==> src/rtl/is_uart_tx.sv <==
// rtl/is_uart_tx.sv - UART serial transmitter with level-valid / pulse-ack byte intake
//
// Purpose:
//   Serialises bytes handed over by the controller FSM. Each frame is made of:
//     - a start bit (0);
//     - DATA_W data bits, LSB first;
//     - an optional parity bit;
//     - STOP_BITS stop bits (1).
//   Every bit lasts CLKS_PER_BIT clock cycles. A byte offered during the last
//   stop cycle is taken straight away, so back-to-back frames have no idle gap.
//
// Ports:
//   clk_i        in   system clock
//   rstn_i       in   asynchronous active-low reset
//   tx_rdy_t_i   in   byte valid (level, may stay high across bytes)
//   tx_data_t_i  in   byte to send, sampled only in the accept cycle
//   tx_rdy_r_o   out  one-cycle ack, high in the first cycle of the start bit
//   tx_o         out  serial line, idle high
//   busy_o       out  high from accept until the last stop cycle has completed

module is_uart_tx #(
  parameter int DATA_W       = 8,
  parameter int CLKS_PER_BIT = 434,
  parameter int PARITY_EN    = 1,
  parameter int PARITY_ODD   = 0,
  parameter int STOP_BITS    = 1
) (
  input  logic              clk_i,
  input  logic              rstn_i,
  input  logic              tx_rdy_t_i,
  input  logic [DATA_W-1:0] tx_data_t_i,
  output logic              tx_rdy_r_o,
  output logic              tx_o,
  output logic              busy_o
);

  localparam int BAUD_W = (CLKS_PER_BIT > 1) ? $clog2(CLKS_PER_BIT) : 1;
  localparam int CNT_W  = $clog2(DATA_W + 1);

  localparam logic [BAUD_W-1:0] BAUD_LAST = BAUD_W'(CLKS_PER_BIT - 1);
  localparam logic [CNT_W-1:0]  DATA_LAST = CNT_W'(DATA_W - 1);
  localparam logic [CNT_W-1:0]  STOP_LAST = CNT_W'(STOP_BITS - 1);

  typedef enum logic [2:0] {
    S_IDLE,
    S_START,
    S_DATA,
    S_PAR,
    S_STOP
  } state_t;

  state_t              state_q;
  state_t              state_d;
  logic [BAUD_W-1:0]   baud_q;
  logic [CNT_W-1:0]    bit_q;
  logic [DATA_W-1:0]   shift_q;
  logic                par_q;
  logic                ack_q;
  logic                accept;
  logic                bit_end;
  logic                data_last;
  logic                stop_last;

  // bit_q counts data bits in DATA and completed stop bits in STOP.
  assign bit_end   = (baud_q == BAUD_LAST);
  assign data_last = bit_end && (bit_q == DATA_LAST);
  assign stop_last = bit_end && (bit_q == STOP_LAST);

  assign tx_rdy_r_o = ack_q;

  // State register
  always_ff @(posedge clk_i or negedge rstn_i) begin
    if (!rstn_i) begin
      state_q <= S_IDLE;
    end else begin
      state_q <= state_d;
    end
  end

  // Next-state logic. A byte is accepted in IDLE or in the final stop cycle.
  always_comb begin
    state_d = state_q;
    accept  = 1'b0;
    case (state_q)
      S_IDLE: begin
        if (tx_rdy_t_i) begin
          accept  = 1'b1;
          state_d = S_START;
        end
      end
      S_START: begin
        if (bit_end) state_d = S_DATA;
      end
      S_DATA: begin
        if (data_last) state_d = (PARITY_EN != 0) ? S_PAR : S_STOP;
      end
      S_PAR: begin
        if (bit_end) state_d = S_STOP;
      end
      S_STOP: begin
        if (stop_last) begin
          if (tx_rdy_t_i) begin
            accept  = 1'b1;
            state_d = S_START;
          end else begin
            state_d = S_IDLE;
          end
        end
      end
      default: state_d = S_IDLE;
    endcase
  end

  // Output decode. The line is driven from the state so that it falls on
  // the accept edge and snaps back high the instant reset asserts.
  always_comb begin
    tx_o   = 1'b1;
    busy_o = (state_q != S_IDLE);
    case (state_q)
      S_START: tx_o = 1'b0;
      S_DATA:  tx_o = shift_q[0];
      S_PAR:   tx_o = par_q;
      default: tx_o = 1'b1;
    endcase
  end

  // Datapath: baud/bit counters, shift register, parity and ack.
  // The frame is captured into shift_q/par_q on accept, so the data bus may
  // move freely afterwards.
  always_ff @(posedge clk_i or negedge rstn_i) begin
    if (!rstn_i) begin
      baud_q  <= '0;
      bit_q   <= '0;
      shift_q <= '0;
      par_q   <= 1'b0;
      ack_q   <= 1'b0;
    end else begin
      ack_q <= accept;
      if (accept) begin
        baud_q  <= '0;
        bit_q   <= '0;
        shift_q <= tx_data_t_i;
        par_q   <= (PARITY_ODD != 0) ? ~^tx_data_t_i : ^tx_data_t_i;
      end else if (state_q != S_IDLE) begin
        if (bit_end) begin
          baud_q <= '0;
          case (state_q)
            S_DATA: begin
              shift_q <= shift_q >> 1;
              bit_q   <= data_last ? '0 : bit_q + CNT_W'(1);
            end
            S_STOP: begin
              bit_q <= stop_last ? '0 : bit_q + CNT_W'(1);
            end
            default: ;
          endcase
        end else begin
          baud_q <= baud_q + BAUD_W'(1);
        end
      end
    end
  end

endmodule

==> config.mk <==
export PLATFORM = ihp-sg13g2
export DESIGN_NAME = is_uart_tx
export DESIGN_NICKNAME = d
export VERILOG_FILES = /design/src/rtl/is_uart_tx.sv
export SDC_FILE = /design/constraint.sdc
export NUM_CORES = 1
export LEC_CHECK = 0
export ABC_AREA = 1
export BUFFER_PORTS_ARGS = -buffer_cell sg13g2_buf_2
export CORE_ASPECT_RATIO = 1.2
export CORE_UTILIZATION = 35
export DETAILED_ROUTE_END_ITERATION = 7
export PLACE_DENSITY_LB_ADDON = 0.25
export SLEW_MARGIN = 20
export SYNTH_ARGS = -nofsm -noshare
export SYNTH_HDL_FRONTEND = slang
export SYNTH_SLANG_ARGS = --single-unit
export TNS_END_PERCENT = 50
==> constraint.sdc <==
create_clock -name clk_i -period 1.15 [get_ports clk_i]
set_clock_uncertainty 0.05 [all_clocks]
set_input_delay 0.115 -clock clk_i [delete_from_list [all_inputs] [get_ports clk_i]]
set_output_delay 0.115 -clock clk_i [all_outputs]
set_load 0.01 [all_outputs]
==> run summary, run 1 <==
RUN STATUS
------------------------------------------------------------------------------
Status                                                            finished with violations
Violated checks                                                   setup timing

DIE
------------------------------------------------------------------------------
Placement Rows                                                              24
Die outline height                                                    130.4 um
I/O pin count                                                               14
Starting density of the core                                            36.92%
Die area                                                             14920 um2
Count of inserted tapcells                                                   0
Die Width                                                             114.5 um
Placeable core region                                                 7185 um2

DETAILED ROUTING
------------------------------------------------------------------------------
Length of routed Metal3 wiring                                         1840 um
Total length of routed wires                                           4540 um
Remaining DRCs                                                               0
DR WL Metal4                                                            106 um
Wire length the detailed router placed on Metal2                       2592 um
Average wire per standard cell                                        18.61 um
Number of DRC violations after detailed-routing iteration 0                 93
First drt pass iteration count                                               4
Remaining antenna violation count                                            0
Via/cell ratio                                                           5.434
Via total after detailed routing                                          1326

GRT
------------------------------------------------------------------------------
Antenna violations before repair                                             0
Total gr overflow                                                            0
GRT Overall Usage                                                       4.550%
Via count of the first global-routing pass                                1339
Wire length of the first global-routing pass                           7531 um
Largest net degree at the start of global routing                            9

SYNTHESIS
------------------------------------------------------------------------------
Flip-flop and latch count after synthesis                                   26
Number of instances in the synthesized netlist                             181
Synth Warn #                                                                 1
Area of the mapped netlist                                            2653 um2
Post-synth top area cell                                              dfrbpq_1
Dominant cells by area after synthesis                            dfrbpq_1 48%, nand2_1 7.9%, a21oi_1 6.5%
Share of the yosys chip area belonging to registers                     48.02%
Number of different library cells in the post-synthesis netlist             23
Number of nets produced by synthesis                                       192
Share of the synthesized area in the top cell type                      48.02%
Syn avg cell area                                                    14.66 um2

STA
------------------------------------------------------------------------------
Shortest period the worst path allows                                 1.170 ns
Least-Margin Pin Slew                                                0.2293 ns
Achievable Freq                                                      855.0 MHz
Unrepaired setup endpoints after global routing                           true
Period Utilization, post-route                                          101.7%
Total count of max-transition violations in the final report                 0
Relative slew slack                                                     90.86%
Max-fanout violation count                                                   0
Final hold vios                                                              0
Setup-violating endpoint count in the final report                           5
Worst Slack Setup Final                                            -0.01965 ns

PLACEMENT
------------------------------------------------------------------------------
Post-detailed-placement cell area                                     3030 um2
Half-perimeter wire length of the detailed placement result            3501 um
Number of buffer cells added on primary ports                               13
Final Wtd Congestion                                                    0.4857
Post-place setup slack                                              0.01480 ns

FLOW RUN
------------------------------------------------------------------------------
Number of max-capacitance violations reported                                0

CLOCK TREE
------------------------------------------------------------------------------
Latest clock arrival within the worst-skew pair                        0.20 ns
CTS tree                                                                 built
Clock Tree Root                                                          buf_4
TritonCTS sink count                                                        26
Buffer levels on the longest clock path                                      2
H-Tree Level Count                                                           2
Inserted Clock Buffers                                                       5
Reg clk slew, reported paths                                           0.05 ns
Number of buffers added to fix hold violations after cts                     0

WORST SETUP PATH
------------------------------------------------------------------------------
Critical path, cell by cell                                       inv_2 > nand2_2 > nor3_2 > nand3_1 > buf_1 > a21oi_2 > buf_8 > nor2_2 > nand2_1 > nand2_2
Most prevalent standard cell on the critical path                      nand2_2
Startpoint of the most critical register-to-register path         baud_q[6]$_DFFE_PN0P_
Kind of end point of the critical path                                register
FF-to-FF setup slack                                                  -0.02 ns
Largest driver fanout on the critical path                                   8
Worst-case reg-to-reg path depth                                            10
Crit Reg-Reg Endpoint                                             bit_q[3]$_DFFE_PN0P_
Slowest cell on the critical path                                     dfrbpq_2
Critical Path Max Stage Delay                                          0.20 ns
Crit start category                                                   register
Endpoint arrival time on the critical path                             1.21 ns
Required time at the endpoint of the critical path                     1.19 ns
Critical Setup Path Class                                         register to register

CELLS AND AREA
------------------------------------------------------------------------------
Final-layout fill cell count                                               448
Post-route standard cell area excluding fillers                       3259 um2
Count of antenna diodes in the layout                                        0
Number of nets in the layout                                               255
Post-Route Utilization                                                  45.35%
Area overhead of the layout relative to synthesis                       22.85%
Commonest cells after routing, fill and taps aside                39 x buf_1, 27 x nand2_1, 23 x dfrbpq_1
Fraction of layout cells with a size suffix above 1                     22.54%
Most common cell after layout, fill and taps aside                       buf_1

HOLD PATH
------------------------------------------------------------------------------
Hold/Removal Path Class                                           input pin to register
Endpoint of the worst hold path                                   shift_q[5]$_DFFE_PN0P_
Launch instance of the worst min-delay path                       tx_data_t_i[5]
WHS Path Cells                                                               3

POWER
------------------------------------------------------------------------------
Total power density per cell area                                  1039 nW/um2
Peak VDD IR                                                         0.007050 V
Static Leak                                                           258.6 nW

-- stage by stage --
step	instances	power, mW	hold WS (ns)	setup TNS (ns)
final	244	3.386	0.05143	-0.05492
after global routing	244	3.629	0.04130	-1.355
after CTS	234	3.277	0.04998	-0.0002958
after detailed placement	227	2.902	0.2328	0
after global placement	227	2.901	0.2303	0
after floorplan	181	2.528	0.1620	0
-- cell type report --
cell class | count | area (um2) | area share (%)
Timing Repair Buffer | 60 | 522.5 | 16.04
Sequential cell | 26 | 1279 | 39.25
Inverter | 19 | 112.5 | 3.452
Clock buffer | 5 | 72.58 | 2.227
Clock inverter | 2 | 10.89 | 0.3341
Multi-Input combinational cell | 132 | 1261 | 38.70
-- worst max-delay path: cells and delay by family (launching register included) --
kind,cells,cell delay [ns]
AOI/OAI and AO/OA,1,0.10
DFF,1,0.20
buffers and inverters,3,0.26
and+or+nand+nor,6,0.46
-- logic make-up (layout without fill, tap and decap cells) --
family / Yosys count / count (layout) / synth area share [%]
AND/OR/NAND/NOR: 91 / 91 / 29.48
AO/OA/AOI/OAI: 31 / 31 / 10.87
flip-flops: 26 / 26 / 48.02
buffers and inverters: 23 / 86 / 6.156
XOR/XNOR: 10 / 10 / 5.472
-- registers in the layout (all words and copies together) (netlist names) --
signal,count
state_q,3
tx_rdy_r_o,1
bit_q,4
baud_q,9
par_q,1
shift_q,8
-- cells in the mapped netlist --
cell and count:
nor3_1 5, nor2_2 1, nand3_1 14, nand2_1 29, xor2_1 2, inv_2 4, and3_1 2, nand4_1 6
a22oi_1 1, inv_1 15, buf_2 1, dfrbpq_1 26, nor2b_2 1, xnor2_1 8, nor2b_1 5, a21oi_1 19
nor3_2 2, nand2b_1 2, buf_4 3, nor2_1 20, nand2_2 4, o21ai_1 10, a21oi_2 1
-- power by group --
| part | internal (mW) | total (mW) | switching (mW) |
|---|---|---|---|
| logic | 0.559 | 1.19 | 0.635 |
| clock network | 0.166 | 0.370 | 0.204 |
| registers | 1.70 | 1.82 | 0.123 |
| total | 2.42 | 3.39 | 0.961 |
-- what timing repair did --
action,4_1_cts,5_1_grt
resized for setup,1,19
setup endpoints to repair,2,25
endpoints found under the hold margin,0,0
pin swaps,0,12
setup buffers,0,10
gates cloned,0,0
-- layer usage --
layer | track usage [%] | up-vias | share of wire (%)
Metal3 | 6.934 | 14 | 41
Metal5 | 0 | - | 0
Metal4 | 0 | 0 | 2.3
Metal2 | 11.67 | 569 | 57
Metal1 | - | 743 | -
-- worst max path at each step --
stage          slack [ns]                   start  cells past startpoint                     end
2_1_floorplan        0.09   baud_q[4]$_DFFE_PN0P_                      8  shift_q[4]$_DFFE_PN0P_
4_1_cts           -0.0003   baud_q[8]$_DFFE_PN0P_                      8    bit_q[3]$_DFFE_PN0P_
3_3_place_gp         0.03  state_q[1]$_DFFE_PN0P_                      7  state_q[0]$_DFFE_PN0P_
3_5_place_dp         0.01   baud_q[4]$_DFFE_PN0P_                      8    bit_q[3]$_DFFE_PN0P_
6_report            -0.02   baud_q[6]$_DFFE_PN0P_                     10    bit_q[3]$_DFFE_PN0P_
5_1_grt             -0.11   baud_q[6]$_DFFE_PN0P_                      9  state_q[0]$_DFFE_PN0P_
Power figures use the tool's default switching activity.
==> run 2, diff against run 1 <==
--- a/config.mk
+++ b/config.mk
@@ -11,6 +11,7 @@
 export CORE_UTILIZATION = 35
 export DETAILED_ROUTE_END_ITERATION = 7
 export PLACE_DENSITY_LB_ADDON = 0.25
+export SETUP_SLACK_MARGIN = 0.15
 export SLEW_MARGIN = 20
 export SYNTH_ARGS = -nofsm -noshare
 export SYNTH_HDL_FRONTEND = slang
==> run 2 against run 1 <==
  * The flow still finishes with violations (setup timing)
  * Register-to-register slack hardly changed
  * Critical endpoint is now state_q[2]$_DFFE_PN0P_
  * Setup slack worse by 0.013 ns
  * Largest cell class is now multi-input combinational cells
  * Sequential share of layout area fell by 2.1 points
  * Largest power group unchanged
  * Non-clock buffer count grew 16
  * Utilization is 2.9 points higher
==> run summary, run 2 (synthesis results as in run 1) <==
WORST SETUP PATH
---------------------------------------------------------------------------
Crit start category                                                register
Largest driver fanout on the critical path                                5
Bufs and invs on worst path                                               4
Crit Reg-Reg Endpoint                                          state_q[2]$_DFFE_PN0P_
Critical Path Max Stage Delay                                       0.20 ns
FF-to-FF setup slack                                               -0.03 ns
Delay-heaviest family, CP                                      simple AND/OR/NAND/NOR gates
Endpoint arrival time on the critical path                          1.20 ns
Critical path, cell by cell                                    inv_4 > nand2_2 > nor3_2 > buf_1 > buf_1 > buf_2 > nand3_1 > a21oi_2 > nand2_2 > o21ai_1
Critical Setup Path Class                                      register to register
Startpoint of the most critical register-to-register path      baud_q[6]$_DFFE_PN0P_
Slowest cell on the critical path                                  dfrbpq_2
Required time at the endpoint of the critical path                  1.17 ns
Kind of end point of the critical path                             register
Worst-case reg-to-reg path depth                                         10

FLOW RUN
---------------------------------------------------------------------------
Number of max-capacitance violations reported                             0

CELLS AND AREA
---------------------------------------------------------------------------
Count of antenna diodes in the layout                                     0
Commonest cells after routing, fill and taps aside             47 x buf_1, 24 x nand2_1, 24 x buf_2
Registers with the highest flip-flop counts                    baud_q x9, shift_q x8, bit_q x4
Post-route standard cell area excluding fillers                    3464 um2
Most common cell after layout, fill and taps aside                    buf_1
Flip-flop count of the largest register after layout                      9
Fraction of layout cells with a size suffix above 1                  29.62%
Fin cells                                                               260
Post-Route Utilization                                               48.21%
Number of nets in the layout                                            271
Area overhead of the layout relative to synthesis                    30.57%
Register with the most flip-flops                                    baud_q

STA
---------------------------------------------------------------------------
Unrepaired setup endpoints after global routing                        true
Achievable Freq                                                   845.4 MHz
Worst Slack Setup Final                                         -0.03284 ns
Total count of max-transition violations in the final report              0
Relative slew slack                                                  91.45%
Shortest period the worst path allows                              1.183 ns
Max-fanout violation count                                                0
Least-Margin Pin Slew                                             0.2145 ns
Period Utilization, post-route                                       102.9%
Final hold vios                                                           0
Setup-violating endpoint count in the final report                        8

DIE
---------------------------------------------------------------------------
Placeable core region                                              7185 um2
I/O pin count                                                            14
Count of inserted tapcells                                                0
Die area                                                          14920 um2
Starting density of the core                                         36.92%
Placement Rows                                                           24
Die Width                                                          114.5 um
Die outline height                                                 130.4 um

CLOCK TREE
---------------------------------------------------------------------------
TritonCTS sink count                                                     26
CTS tree                                                              built
Latest clock arrival within the worst-skew pair                     0.19 ns
Buffer levels on the longest clock path                                   2
Inserted Clock Buffers                                                    5
Clock Tree Root                                                       buf_4
Reg clk slew, reported paths                                        0.05 ns
H-Tree Level Count                                                        2

GRT
---------------------------------------------------------------------------
Metal2 layer usage reported by global route                          13.09%
Total gr overflow                                                         0
Largest net degree at the start of global routing                         9
Antenna violations before repair                                          0
Via count of the first global-routing pass                             1420
GR Metal4 Demand/Resource                                                0%
GRT Overall Usage                                                    4.796%
Wire length of the first global-routing pass                        8316 um
Metal3 Usage GRT                                                     6.662%
Layer with the highest usage                                         Metal2

RUN STATUS
---------------------------------------------------------------------------
Status                                                         finished with violations
Violated checks                                                setup timing

PLACEMENT
---------------------------------------------------------------------------
Post-place setup slack                                          -0.01407 ns
Final Wtd Congestion                                                 0.4889
Post-detailed-placement cell area                                  3026 um2
Half-perimeter wire length of the detailed placement result         3595 um
# placed instances                                                      229
Number of buffer cells added on primary ports                            13

DETAILED ROUTING
---------------------------------------------------------------------------
Via/cell ratio                                                        5.412
Wire length the detailed router placed on Metal2                    2985 um
Remaining antenna violation count                                         0
Number of DRC violations after detailed-routing iteration 0              66
Total length of routed wires                                        4982 um
DR WL Metal4                                                         152 um
Remaining DRCs                                                            0
First drt pass iteration count                                            4
Length of routed Metal3 wiring                                      1843 um
Average wire per standard cell                                     19.16 um
Via total after detailed routing                                       1407

HOLD PATH
---------------------------------------------------------------------------
Hold/Removal Path Class                                        input pin to register
Launch instance of the worst min-delay path                    tx_data_t_i[2]
Endpoint of the worst hold path                                shift_q[2]$_DFFE_PN0P_
WHS Path Cells                                                            3

POWER
---------------------------------------------------------------------------
Static Leak                                                        246.3 nW
Total power density per cell area                               1032 nW/um2
Peak VDD IR                                                      0.008167 V

## run 2: cell count changes in the layout (fill, tap and decap cells not counted), sizes merged
cell  previous run  this run
buf             65        81
## run 2: worst max-delay path by stage
| stage | from | end | slack (ns) | cells after the start |
|---|---|---|---|---|
| finish | baud_q[6]$_DFFE_PN0P_ | state_q[2]$_DFFE_PN0P_ | -0.03 | 10 |
| global route | baud_q[6]$_DFFE_PN0P_ | bit_q[1]$_DFFE_PN0P_ | -0.12 | 10 |
| CTS | baud_q[8]$_DFFE_PN0P_ | bit_q[0]$_DFFE_PN0P_ | -0.01 | 9 |
| detailed placement | baud_q[8]$_DFFE_PN0P_ | shift_q[7]$_DFFE_PN0P_ | -0.01 | 7 |
| global placement | bit_q[0]$_DFFE_PN0P_ | shift_q[0]$_DFFE_PN0P_ | -0.003 | 8 |
| floorplan | baud_q[7]$_DFFE_PN0P_ | shift_q[3]$_DFFE_PN0P_ | 0.09 | 8 |
## run 2: what timing repair did
item,in CTS,in global routing
setup buffers,13,11
pin swaps,13,21
resized for setup,19,23
hold buffers,0,0
endpoints found under the setup margin,27,28
hold endpoints to repair,0,0
## run 2: per-stage QoR
step / TNS, ns / hold WS [ns] / power (mW)
6_report: -0.08731 / 0.05297 / 3.576
5_1_grt: -1.590 / 0.04017 / 3.825
4_1_cts: -0.03804 / 0.04548 / 3.395
3_5_place_dp: -0.03758 / 0.2371 / 2.905
3_3_place_gp: -0.006523 / 0.2337 / 2.899
2_1_floorplan: 0 / 0.1620 / 2.549
## run 2: worst register-to-register path, stage delays in order (launching register included)
cell and delay [ns]:
dfrbpq_2 0.20, inv_4 0.03, nand2_2 0.04, nor3_2 0.11
buf_1 0.10, buf_1 0.07, buf_2 0.08, nand3_1 0.09
a21oi_2 0.10, nand2_2 0.10, o21ai_1 0.09
## run 2: routing by layer
layer | vias up | share of wire [%]
Metal5 | - | 0
Metal4 | 0 | 3.1
Metal3 | 31 | 37
Metal2 | 604 | 60
Metal1 | 772 | -
## run 2: layout make-up
class                   instances  area (um2)
fillers                       459        3721
repair buffers                 76       676.8
clock inverters                 2       10.89
multi-input cells             132        1290
flip-flops and latches         26        1286
clock buffers                   5       72.58
inverters                      19       127.0
## run 2: report_power, final
part	total, mW	internal, mW	switching (mW)
Clock	0.357	0.166	0.191
Combinational	1.37	0.666	0.702
Sequential	1.85	1.71	0.138
Total	3.58	2.54	1.03
==> run 3, diff against run 2 <==
--- a/config.mk
+++ b/config.mk
@@ -8,7 +8,7 @@
 export ABC_AREA = 1
 export BUFFER_PORTS_ARGS = -buffer_cell sg13g2_buf_2
 export CORE_ASPECT_RATIO = 1.2
-export CORE_UTILIZATION = 35
+export CORE_UTILIZATION = 38
 export DETAILED_ROUTE_END_ITERATION = 7
 export PLACE_DENSITY_LB_ADDON = 0.25
 export SETUP_SLACK_MARGIN = 0.15
==> run 3 against run 2 <==
  * The run now ends clean
  * First-iteration DRC count decreased by 14%
  * Worst hold slack improved by 0.0032 ns
  * Sequential power about the same
  * Register-to-register slack improved by 0.05 ns
  * Highest routed layer unchanged
==> run summary, run 3 (synthesis results as in run 1) <==
DIE
---------------------------------------------------------------------------
Placement Rows                                                           23
Starting density of the core                                         40.23%
Die Width                                                          111.3 um
I/O pin count                                                            14
Die area                                                          14080 um2
Die outline height                                                 126.5 um
Placeable core region                                              6594 um2
Count of inserted tapcells                                                0

CELLS AND AREA
---------------------------------------------------------------------------
Most common cell after layout, fill and taps aside                    buf_1
Number of nets in the layout                                            257
Post-route standard cell area excluding fillers                    3329 um2
Area overhead of the layout relative to synthesis                    25.51%
Fraction of layout cells with a size suffix above 1                  28.86%
Flip-flop count of the largest register after layout                      9
Registers with the highest flip-flop counts                    baud_q x9, shift_q x8, bit_q x4
Register with the most flip-flops                                    baud_q
Commonest cells after routing, fill and taps aside             38 x buf_1, 25 x nand2_1, 20 x buf_2
Count of antenna diodes in the layout                                     0

RUN STATUS
---------------------------------------------------------------------------
Status                                                         finished, final reports clean

CLOCK TREE
---------------------------------------------------------------------------
TritonCTS sink count                                                     26
Buffer levels on the longest clock path                                   2
H-Tree Level Count                                                        2
Clock Tree Root                                                       buf_4
Reg clk slew, reported paths                                        0.05 ns
CTS tree                                                              built
Latest clock arrival within the worst-skew pair                     0.20 ns
Number of buffers added to fix hold violations after cts                  0
Inserted Clock Buffers                                                    5

POWER
---------------------------------------------------------------------------
Total power density per cell area                               1034 nW/um2
Peak VDD IR                                                      0.009167 V
Static Leak                                                        220.9 nW

DETAILED ROUTING
---------------------------------------------------------------------------
Remaining DRCs                                                            0
Average wire per standard cell                                     19.64 um
Remaining antenna violation count                                         0
Number of DRC violations after detailed-routing iteration 0              57
Via total after detailed routing                                       1415
First drt pass iteration count                                            4
DR WL Metal4                                                         204 um
Total length of routed wires                                        4831 um
Wire length the detailed router placed on Metal2                    2754 um
Length of routed Metal3 wiring                                      1872 um
Via/cell ratio                                                        5.752

WORST SETUP PATH
---------------------------------------------------------------------------
Bufs and invs on worst path                                               2
Delay-heaviest family, CP                                      simple AND/OR/NAND/NOR gates
Critical Path Max Stage Delay                                       0.20 ns
Kind of end point of the critical path                             register
Slowest cell on the critical path                                  dfrbpq_2
Endpoint arrival time on the critical path                          1.17 ns
Critical Setup Path Class                                      register to register
Critical path, cell by cell                                    nand2_2 > nor3_2 > nand3_1 > buf_1 > buf_1 > o21ai_1 > nor2_1 > nand2_1 > nand2_1
Crit start category                                                register
Required time at the endpoint of the critical path                  1.18 ns
Largest driver fanout on the critical path                                3

PLACEMENT
---------------------------------------------------------------------------
Post-detailed-placement cell area                                  2987 um2
Final Wtd Congestion                                                 0.4929
Post-place setup slack                                         -0.003512 ns
Number of buffer cells added on primary ports                            13
Half-perimeter wire length of the detailed placement result         3675 um

GRT
---------------------------------------------------------------------------
Via count of the first global-routing pass                             1371
Total gr overflow                                                         0
Wire length of the first global-routing pass                        7891 um
GRT Overall Usage                                                    5.027%
Antenna violations before repair                                          0
Largest net degree at the start of global routing                         9

STA
---------------------------------------------------------------------------
Max-fanout violation count                                                0
Final hold vios                                                           0
Least-Margin Pin Slew                                             0.2423 ns
Unrepaired setup endpoints after global routing                        true
Shortest period the worst path allows                              1.134 ns
Setup-violating endpoint count in the final report                        0
Total count of max-transition violations in the final report              0
Period Utilization, post-route                                       98.63%
Worst hold-check slack                                           0.05613 ns
Relative slew slack                                                  90.34%
Worst Slack Setup Final                                          0.01580 ns
Achievable Freq                                                   881.7 MHz

HOLD PATH
---------------------------------------------------------------------------
Hold/Removal Path Class                                        input pin to register

FLOW RUN
---------------------------------------------------------------------------
Number of max-capacitance violations reported                             0

run 3: metrics by stage:
stage / std cells / total power, mW / util [%] / TNS (ns)
floorplan: 181 / 2.549 / - / 0
global placement: 221 / 2.858 / 45.29 / 0
detailed placement: 221 / 2.890 / 45.29 / -0.007129
CTS: 242 / 3.382 / 49.06 / 0
global route: 246 / 3.664 / 50.50 / -1.191
finish: 246 / 3.443 / 50.50 / 0
run 3: tightest hold or removal path, delay by kind of cell:
kind | cells | cell delay, ns
simple gates | 1 | 0.05
buf+inv | 1 | 0.07
compound gates | 1 | 0.03
run 3: worst paths after layout:
path                                        from                endpoint  slack, ns  cells after the start
max                        baud_q[8]$_DFFE_PN0P_    bit_q[0]$_DFFE_PN0P_       0.02                      9
min                               tx_data_t_i[1]  shift_q[1]$_DFFE_PN0P_       0.06                      3
max reg2reg                baud_q[8]$_DFFE_PN0P_    bit_q[0]$_DFFE_PN0P_       0.02                      9
min reg2reg                baud_q[8]$_DFFE_PN0P_   baud_q[8]$_DFFE_PN0P_       0.25                      2
max in group asynchronous                 rstn_i   baud_q[6]$_DFFE_PN0P_       0.63                      2
min in group asynchronous                 rstn_i  shift_q[3]$_DFFE_PN0P_       0.11                      1
run 3: layout make-up:
| class | instances | area (um2) |
|---|---|---|
| timing repair buffer | 62 | 542.5 |
| inverter | 19 | 121.6 |
| clock inverter | 2 | 10.89 |
| fill | 395 | 3264 |
| multi-input combinational | 132 | 1290 |
| sequential | 26 | 1292 |
| clock buffer | 5 | 72.58 |
run 3: what timing repair did:
action / in CTS / in global routing
setup endpoints to repair: 27 / 27
pin swaps: 8 / 15
cloned: 0 / 0
setup buffers: 14 / 4
gates resized for setup: 17 / 17
run 3: report_power, final:
part | total, mW | internal [mW] | switching [mW]
sequential | 1.84 | 1.71 | 0.124
combinational | 1.25 | 0.567 | 0.679
clock | 0.360 | 0.166 | 0.194
run 3: routing by layer:
metal	track usage [%]	share of wire, %	up-vias
Metal1	-	-	747
Metal2	13.83	57	626
Metal3	7.150	39	42
Metal4	0	4.2	0
Metal5	0	0	-
